==> config.mk <==
export PLATFORM = ihp-sg13g2
export DESIGN_NAME = ucrn
export DESIGN_NICKNAME = d
export VERILOG_FILES = /design/src/rtl/ucrn.sv
export SDC_FILE = /design/constraint.sdc
export NUM_CORES = 1
export LEC_CHECK = 0
export BUFFER_PORTS_ARGS = -buffer_cell sg13g2_buf_2
export CAP_MARGIN = 20
export CORE_UTILIZATION = 40
export DETAILED_ROUTE_END_ITERATION = 7
export PLACE_DENSITY = 0.67
export SYNTH_ARGS = -nofsm -noshare
export SYNTH_HDL_FRONTEND = slang
export SYNTH_SLANG_ARGS = --single-unit
==> constraint.sdc <==
create_clock -name CLK -period 1.92 [get_ports CLK]
set_input_delay 0 -clock CLK [delete_from_list [all_inputs] [get_ports CLK]]
set_output_delay 0 -clock CLK [all_outputs]
set_load 0.01 [all_outputs]
==> src/rtl/ucrn.sv <==
// ucrn: N-bit universal up/down counter with programmable wrap limit,
// optional saturation, a combinational terminal-count carry for cascading,
// and a sticky overflow flag. Bit 0 is the MSB on every vector port.
module ucrn #(
  parameter int               WIDTH    = 8,
  parameter bit               SATURATE = 1'b0,
  parameter logic [0:WIDTH-1] RESETVAL = '0
) (
  input  logic             CLK,
  input  logic             RESET,
  input  logic [0:WIDTH-1] D,
  input  logic [0:1]       SEL,
  input  logic             CIN,
  input  logic [0:WIDTH-1] LIMIT,
  output logic [0:WIDTH-1] Q,
  output logic             COUT,
  output logic             OVF
);

  typedef enum logic [1:0] {
    M_LOAD = 2'b00,
    M_DEC  = 2'b01,
    M_INC  = 2'b10,
    M_HOLD = 2'b11
  } mode_e;

  localparam logic [0:WIDTH-1] ONE = {{(WIDTH-1){1'b0}}, 1'b1};

  mode_e            mode;
  logic             at_lim;
  logic             at_zero;
  logic [0:WIDTH-1] q_nxt;
  logic             ovf_nxt;

  assign mode    = mode_e'(SEL);
  // Q above LIMIT (possible after a LOAD) is treated as terminal too.
  assign at_lim  = (Q >= LIMIT);
  assign at_zero = (Q == '0);

  // Next-state and lookahead carry; LIMIT is live, not registered.
  always_comb begin
    q_nxt   = Q;
    ovf_nxt = OVF;
    COUT    = 1'b0;
    case (mode)
      M_LOAD: begin
        q_nxt   = D;
        ovf_nxt = 1'b0;
        COUT    = 1'b1;
      end
      M_INC: begin
        COUT = CIN & at_lim;
        if (CIN) begin
          if (!at_lim) begin
            q_nxt = Q + ONE;
          end else begin
            ovf_nxt = 1'b1;
            q_nxt   = SATURATE ? LIMIT : '0;
          end
        end
      end
      M_DEC: begin
        COUT = CIN & at_zero;
        if (CIN) begin
          if (!at_zero) begin
            q_nxt = Q - ONE;
          end else begin
            ovf_nxt = 1'b1;
            q_nxt   = SATURATE ? '0 : LIMIT;
          end
        end
      end
      default: ;
    endcase
  end

  // Counter and sticky flag; reset beats every mode.
  always_ff @(posedge CLK) begin
    if (RESET) begin
      Q   <= RESETVAL;
      OVF <= 1'b0;
    end else begin
      Q   <= q_nxt;
      OVF <= ovf_nxt;
    end
  end

endmodule

# After elaboration in Yosys (flattened, before gate mapping)
# Cells that the tools add are included.
dict set report word_totals {
  reg_bits 9
  input_bits 21
  output_inout_bits 10
  word_cells 29
}
dict set report op_classes {
  addsub 2
  order_cmp 1
  n_eq_ne 6
  muxes 11
  bitwise_logic 2
  reduce_logical 5
}
# operator count
set op_table {}
lappend op_table {{8-bit 2-to-1 mux} 4}
lappend op_table {{8-bit one-hot mux with 3 select lines} 1}
lappend op_table {{8-bit by 1-bit adder with 8-bit output, second input constant} 1}
lappend op_table {{8-bit >= comparator} 1}
lappend op_table {{8-bit logical NOT} 1}
lappend op_table {{2-bit inequality test, second input constant} 4}
lappend op_table {{8-bit by 1-bit subtractor with 8-bit output, second input constant} 1}
lappend op_table {{1-bit one-hot mux with 3 select lines} 2}
lappend op_table {{5-bit AND reduction} 1}
lappend op_table {{1-bit 2-to-1 mux} 4}
lappend op_table {{3-bit AND reduction} 1}
lappend op_table {{3-bit nonzero test} 1}
lappend op_table {{1-bit AND} 2}
lappend op_table {{2-bit by 1-bit == test with 1-bit output, second input constant} 1}
lappend op_table {{2-bit == test, second input constant} 1}
lappend op_table {{2-bit logical NOT} 1}

# Logic depth before layout (Yosys ltp)
# Gate-level depths: netlist (run 1).
dict set report logic_depth {
  word_depth 4
  ltp_mapped 8
  depth_no_buf 6
}

# Worst setup path before layout (run 1)
# OpenSTA, ideal clock, no wires.
dict set report synth_timing {
  kind {register to register}
  from {register Q[7] (netlist bit)}
  to {register Q[7] (netlist bit)}
  setup_time_ns 0.138
  t_arrival_ns 1.088
  required_time_ns 1.782
  slack_ns 0.694
  stages_incl_launch_ff 7
  n_path_buf 0
  period_less_slack_ns 1.226
  cell_sequence {dfrbpq_1 -> or4_1 -> nor4_2 -> a21oi_1 -> a21o_1 -> nor2b_1 -> a221oi_1}
}
dict set report synth_via {
  elab_chain_cells 4
  elab_cells_between_ends 9
  classes_between {2 x add/sub; 1 x order compare; 5 x mux; 1 x reduce/logical}
}
# item line_no
set synth_rtl {}
lappend synth_rtl {{start, declared} 15} ;# output logic [0:WIDTH-1] Q,
lappend synth_rtl {{start signal, assigned} 83} ;# Q <= q_nxt;
lappend synth_rtl {{8-bit by 1-bit subtractor with 8-bit output (tied with other cells)} 66} ;# q_nxt = Q - ONE;
lappend synth_rtl {{8-bit 2-to-1 mux, on equally long branches} {65, 54}}
lappend synth_rtl {{8-bit 2-to-1 mux, on equally long branches} {64, 53}}
lappend synth_rtl {{8-bit one-hot mux with 3 select lines (*)} 45} ;# case (mode)
# Every way passes the cells marked *; elsewhere a longest branch is shown, timed or not. The select of a mux whose other input is x is not followed.
# A chain may end at the register's enable or synchronous reset.

# Final worst setup path (run 1)
dict set report layout_timing {
  from {register Q[6] (netlist bit)}
  to {output COUT}
}
dict set report layout_via {
  elab_chain_cells 3
  elab_cells_between_ends 5
  classes_between {1 x order compare; 1 x mux; 2 x bitwise; 1 x reduce/logical}
}
# item line_no
set layout_rtl {}
lappend layout_rtl {{8-bit >= comparator or 8-bit logical NOT (tied branches)} {37, 38}}
lappend layout_rtl {{1-bit AND, on equally long branches} {52, 63}}
lappend layout_rtl {{1-bit one-hot mux with 3 select lines (*)} 45}
lappend layout_rtl {{end, declared} 16} ;# output logic COUT,
# Every way passes the cells marked *; elsewhere a longest branch is shown, timed or not.

==> results.py, run 1 <==
metrics = {
    "synthesis": {
        "syn-cell-area_um2": 1850,
        "netlist.area_leader.share_pct": 23.9,
        "synth_cell_type_count": 27,
        "yosysTopAreaCell": "dfrbpq_1",
        "syn_avg_cell_area_um2": 12.4,
        "yosysWarnings": 1,
        "yosysSeqAreaShare_pct": 23.9,
        "syn_inst": 149,
        "synthTopCellsByArea": "dfrbpq_1 24%, o21ai_1 8.9%, a221oi_1 8.7%",
        "ys_ff_latch": 9,
    },
    "die": {
        "coreArea_um2": 4320,
        "dieArea_um2": 10600,
        "initial_core_util_pct": 42.7,
        "die_x_um": 103,
        "nWellTaps": 0,
        "die-height_um": 103,
        "pin_count": 31,
        "rows": 17,
    },
    "sta": {
        "rsz0062_at_grt": "false",
        "drv_fanout": 0,
        "fin_crit_sh_pct": 81.2,
        "skew_ps": 5.08,
        "drv_slew": 0,
        "fin_tns_setup_ps": 0,
        "worstMarginPinSlew_ps": 321,
        "relSlewSlack_pct": 87.2,
        "hold_viol": 0,
        "fmax_ghz": 0.641,
        "setup_violations": 0,
        "post-route-min-period_ps": 1560,
    },
    "global_routing": {
        "overflow": 0,
        "grt_pass1_wl_mm": 7.22,
        "grt_max_degree": 9,
        "grt_use_total_pct": 6.06,
        "antenna_found_initial": 0,
        "grt_pass1_vias": 1220,
    },
    "critical_path": {
        "crit_start": "Q[6]",
        "critical_path.endpoint_type": "output pin",
        "r2r_start": "Q[6]",
        "rr_worst_depth": 8,
        "worstPathArrival_ps": 1560,
        "rr_endpoint": "Q[5]",
        "timing.reg2reg.setup_slack_ps": 370,
        "cp_max_fo": 8,
        "critPathKind": "flop to output pin",
        "crit_required_ps": 1920,
        "worstSetupPathDepth": 9,
        "crit_buf_inv": 4,
        "cp_slowest_cell": "a221oi_1",
        "cp_slowest_stage_delay_ps": 320,
        "cp-start-kind": "flop",
        "setup.worst_path.end": "COUT",
        "cp_top_family": "compound AO/OA/AOI/OAI gates",
        "cp_cell_sequence": "buf_1 > nand2b_1 > o21ai_1 > a221oi_1 > a221oi_1 > buf_1 > a21o_1 > inv_1 > buf_2",
    },
    "clock_network": {
        "clk_latency_ps": 160,
        "cts_buffers": 3,
        "cts_sinks": 9,
        "postCtsHoldBufs": 1,
        "cts_resized": 0,
        "cts_buffer_depth": 2,
        "cts_tree": "done",
        "cts_setup_buffers": 0,
        "cts_root_buf": "buf_2",
        "h-tree-depth": 1,
        "clkTransAtPathRegs_ps": 60,
    },
    "finish": {
        "regArea_um2": 441,
        "area_delta_synth_final_pct": 19.4,
        "num-nets-final": 218,
        "drive_above_1_share_pct": 18.9,
        "fin_cells": 196,
        "n_antenna_cell": 0,
        "multi_input_area_um2": 1240,
        "n_fill_cell": 299,
    },
    "detailed_routing": {
        "dr.pass1.iters": 4,
        "post_drt_wl_per_cell_um": 22.6,
        "drc_errors": 0,
        "routed_wl_mm": 4.43,
        "vias_per_cell": 6.14,
        "dr_wl_metal3_mm": 2.04,
        "drt_iter0_drc": 94,
        "drt.antenna.violating_nets": 0,
        "wl_metal4_um": 153,
        "num_vias": 1204,
        "routedLengthmetal2_mm": 2.23,
    },
    "placement": {
        "hpwl_mm": 3.70,
        "dp.cells": 191,
        "portBuffers": 30,
        "routabilityCongestion": 0.527,
    },
    "flow_run": {
        "maxCapViolCount": 0,
    },
    "power": {
        "leakagePower_nw": 134,
        "powerDensity_nw_per_um2": 251,
        "vdd_drop_max_mv": 1.54,
    },
    "status": {
        "status": "finished clean",
    },
    "min_path": {
        "hold_path.class": "input pin to flop",
    },
}
-- cells in the final DEF (no fill, tap or decap), drive strengths merged, types with 7 or more instances in the layout --
cell    instances
tiehi           9
nand3           8
nand2b         11
nor2b           7
inv            12
dfrbpq          9
buf            43
a21oi          12
a21o           10
nand2          13
a221oi         11
o21ai          18
nor2            9
-- power by group --
| part | total [mW] | switching [mW] | internal, mW |
|---|---|---|---|
| combinational | 0.192 | 0.109 | 0.0827 |
| clock | 0.0772 | 0.0444 | 0.0327 |
| sequential | 0.285 | 0.0117 | 0.273 |
| total | 0.554 | 0.165 | 0.388 |
-- flip-flops by register name (all words and copies together) (netlist names) --
signal / flops
Q: 8
OVF: 1
-- cell usage after synthesis --
library cell and instances:
nor2b_1 7, buf_2 2, a221oi_1 11, nor4_1 1, nand2b_1 11, nand3_1 8
buf_8 2, o21ai_1 18, or2_1 2, buf_4 2, nor2_2 1, dfrbpq_1 9
a21o_1 10, or4_1 1, nand4_1 3, inv_2 1, a21oi_1 12, a22oi_1 3
nand3b_1 3, and3_1 1, inv_1 10, nand2_1 13, xnor2_1 3, nor4_2 2
nor3_1 4, nor2_1 8, tiehi 1
-- cell type report --
class | instances | share of cell area, %
Timing Repair Buffer | 41 | 16.4
Multi-Input combinational cell | 122 | 56.3
Tie cell | 9 | 2.97
Clock buffer | 3 | 1.24
Clock inverter | 1 | 0.247
Inverter | 11 | 2.80
Sequential cell | 9 | 20.0
-- worst min-delay path by stage --
stage | endpoint | slack, ps | from | depth (start not counted)
6_report | Q[4] | 150 | D[4] | 4
2_1_floorplan | Q[2] | 150 | RESET | 2
3_3_place_gp | Q[4] | 140 | RESET | 2
5_1_grt | Q[3] | 170 | SEL[1] | 3
4_1_cts | Q[7] | 150 | SEL[1] | 4
3_5_place_dp | Q[4] | 150 | RESET | 2
-- metal layers --
| metal | up-vias | share of wire (%) | global-route usage [%] |
|---|---|---|---|
| Metal1 | 635 | - | - |
| Metal2 | 537 | 50 | 15.2 |
| Metal3 | 32 | 46 | 9.72 |
| Metal4 | 0 | 3.5 | 0 |
| Metal5 | - | 0 | 0 |
-- metrics by stage --
stage	util (%)	total power, mW	setup slack [ps]	hold slack, ps	area [µm²]
4_1_cts	51.0	0.555	351	148	2200
3_3_place_gp	49.9	0.475	463	143	2150
6_report	51.0	0.554	361	153	2200
2_1_floorplan	-	0.419	694	149	1900
3_5_place_dp	49.9	0.477	390	145	2150
5_1_grt	51.0	0.590	204	168	2200
-- worst reg2reg max path: stages, from the launching register on --
cell	delay [ps]
dfrbpq_1	190
buf_1	130
nand2b_1	110
o21ai_1	60
a221oi_1	110
a221oi_1	320
buf_1	190
nand3_1	110
a221oi_1	170
-- cells by family after synthesis --
logic type,synth area share [%]
compound gates,32.1
flops,23.9
buf+inv,8.46
xor+xnor,2.36
other cells,0.393
simple gates,32.8
Power figures use the tool's default switching activity.
==> run 2, diff against run 1 <==
ABC_AREA = 1   (was default)
PLACE_DENSITY = 0.71   (was 0.67)
clock period = 1.3 ns   (was 1.92 ns; I/O delays follow)
==> results.py, run 2 <==
metrics = {
    "status": {
        "status": "finished clean",
    },
    "critical_path": {
        "critical_path.endpoint_type": "flop",
        "cp_slowest_stage_delay_ps": 210,
        "cp_slowest_cell": "dfrbpq_2",
        "cp-start-kind": "flop",
        "cp_max_fo": 4,
        "critPathKind": "flop to flop",
        "worstPathArrival_ps": 1280,
        "cp_cell_sequence": "nor2_2 > nand3_1 > nor4_2 > nand2_2 > buf_1 > nor2_2 > and2_1 > nor4_2 > a21oi_2",
        "crit_required_ps": 1340,
    },
    "sta": {
        "skew_ps": 9.92,
        "rsz0062_at_grt": "true",
        "drv_slew": 0,
        "worstMarginPinSlew_ps": 202,
        "fin_tns_setup_ps": 0,
        "post-route-min-period_ps": 1250,
        "layout_setup_ws_ps": 51.8,
        "setup_violations": 0,
        "hold_viol": 0,
        "fin_crit_sh_pct": 96.0,
        "relSlewSlack_pct": 92.0,
        "fmax_ghz": 0.801,
        "drv_fanout": 0,
    },
    "power": {
        "leakagePower_nw": 109,
        "powerDensity_nw_per_um2": 372,
        "vdd_drop_max_mv": 3.76,
    },
    "detailed_routing": {
        "wl_metal4_um": 300,
        "routed.top_layer": "Metal5",
        "drc_errors": 0,
        "drt.antenna.violating_nets": 0,
        "routed_wl_mm": 4.37,
        "vias_per_cell": 5.51,
        "dr.pass1.iters": 4,
        "dr_wl_metal3_mm": 1.89,
        "num_vias": 1158,
        "drt_iter0_drc": 171,
        "post_drt_wl_per_cell_um": 20.8,
        "routedLengthmetal2_mm": 2.17,
    },
    "die": {
        "dieArea_um2": 9770,
        "rows": 16,
        "nWellTaps": 0,
        "coreArea_um2": 3830,
        "die_x_um": 98.8,
        "die-height_um": 98.8,
        "pin_count": 31,
        "initial_core_util_pct": 42.5,
    },
    "synthesis": {
        "yosysMostFrequentCell": "nand2_1",
        "syn_avg_cell_area_um2": 10.9,
        "yosysSeqAreaShare_pct": 27.1,
        "synth-main-ff-cell": "dfrbpq_1",
        "synth_cell_type_count": 22,
        "netlist.area_leader.share_pct": 27.1,
        "synthTopCellsByCount": "42 x nand2_1, 23 x inv_1, 13 x a21oi_1, 13 x o21ai_1, 10 x nor2_1",
        "yosysWarnings": 1,
        "synthTopCellsByArea": "dfrbpq_1 27%, nand2_1 19%, inv_1 7.7%",
        "yosysTopAreaCell": "dfrbpq_1",
        "syn-cell-area_um2": 1630,
        "syn_inst": 149,
        "ys_ff_latch": 9,
    },
    "global_routing": {
        "grt_max_degree": 9,
        "antenna_found_initial": 0,
        "grt_pass1_vias": 1133,
        "grt_pass1_wl_mm": 6.71,
        "overflow": 0,
        "grt_use_total_pct": 6.37,
    },
    "clock_network": {
        "cts_tree": "done",
        "h-tree-depth": 1,
        "clk_latency_ps": 160,
        "cts_buffer_depth": 2,
        "cts_buffers": 3,
        "clkTransAtPathRegs_ps": 70,
        "cts_sinks": 9,
        "cts_root_buf": "buf_2",
    },
    "finish": {
        "n_antenna_cell": 0,
        "area_delta_synth_final_pct": 34.2,
        "largestRegisters": "Q (8), OVF (1)",
        "fin_cells": 210,
        "drive_above_1_share_pct": 29.5,
        "num-nets-final": 232,
        "final_common_cell": "buf_2",
        "largest_reg_flops": 8,
        "max_flop_register": "Q",
        "layout_common_cells": "34 x buf_2, 33 x nand2_1, 22 x inv_1",
        "fin_area_um2": 2190,
    },
    "min_path": {
        "hold_path.class": "input pin to flop",
    },
    "flow_run": {
        "maxCapViolCount": 0,
    },
    "placement": {
        "dp.cells": 195,
        "dpl_cell_area_um2": 2020,
        "dp_slack_ps": 34.5,
        "routabilityCongestion": 0.483,
        "portBuffers": 30,
        "hpwl_mm": 3.42,
    },
}
run 2: changes by cell type after synthesis, moves of 6 or more:
cell      delta
a21o_1      -10
nand2_1     +29
nand2b_1     -8
nand3_1      -6
inv_1       +13
run 2: power breakdown:
group	switching (mW)	internal, mW
sequential	0.0229	0.408
combinational	0.157	0.111
clock	0.0664	0.0483
run 2: path summary, 6_finish.rpt:
kind | startpoint | end | slack (ps) | cells after the start
setup reg to reg | Q[7] | Q[3] | 50 | 9
hold / removal | RESET | OVF | 40 | 4
setup / recovery | Q[7] | Q[3] | 50 | 9
hold reg to reg | OVF | OVF | 300 | 2
run 2: cells by family (layout without fill, tap and decap cells):
kind of cell | count (synthesis) | count (layout) | synth area share [%]
flops | 9 | 9 | 27.1
simple gates | 75 | 75 | 38.5
compound gates | 35 | 35 | 22.3
other cells | 1 | 9 | 0.445
xor+xnor | 3 | 3 | 2.67
buf+inv | 26 | 79 | 9.02
run 2: stage by stage:
stage               utilization, %  power, mW  hold slack [ps]
detailed placement            52.7      0.670              227
finish                        57.1      0.813             42.4
floorplan                        -      0.577              171
CTS                           53.6      0.788             41.5
global placement              52.7      0.665              225
global route                  57.1      0.867             34.6
run 2: cell type report:
cell class / count / area, µm²
Clock inverter: 1 / 5.44
Multi-Input combinational cell: 113 / 1070
Clock buffer: 3 / 27.2
Tie cell: 9 / 65.3
Inverter: 26 / 154
Fill cell: 243 / 1650
Sequential cell: 9 / 448
Timing Repair Buffer: 49 / 412
run 2: critical path: cells and delay by family, from the launching register on:
family          cells  cell delay [ps]
buf+inv             1              100
flops               1              210
simple gates        7              750
compound gates      1               70
run 2: repair_timing:
action / CTS / global route
resized for setup: 2 / 17
hold buffers: 0 / 0
setup buffers: 0 / 12
pin swaps: 0 / 8
endpoints found under the setup margin: 1 / 10
run 2: per-layer routing:
| metal | global-route usage, % | up-vias |
|---|---|---|
| Metal3 | 10.1 | 56 |
| Metal5 | 0 | - |
| Metal2 | 15.7 | 489 |
| Metal4 | 0.411 | 2 |
| Metal1 | - | 611 |
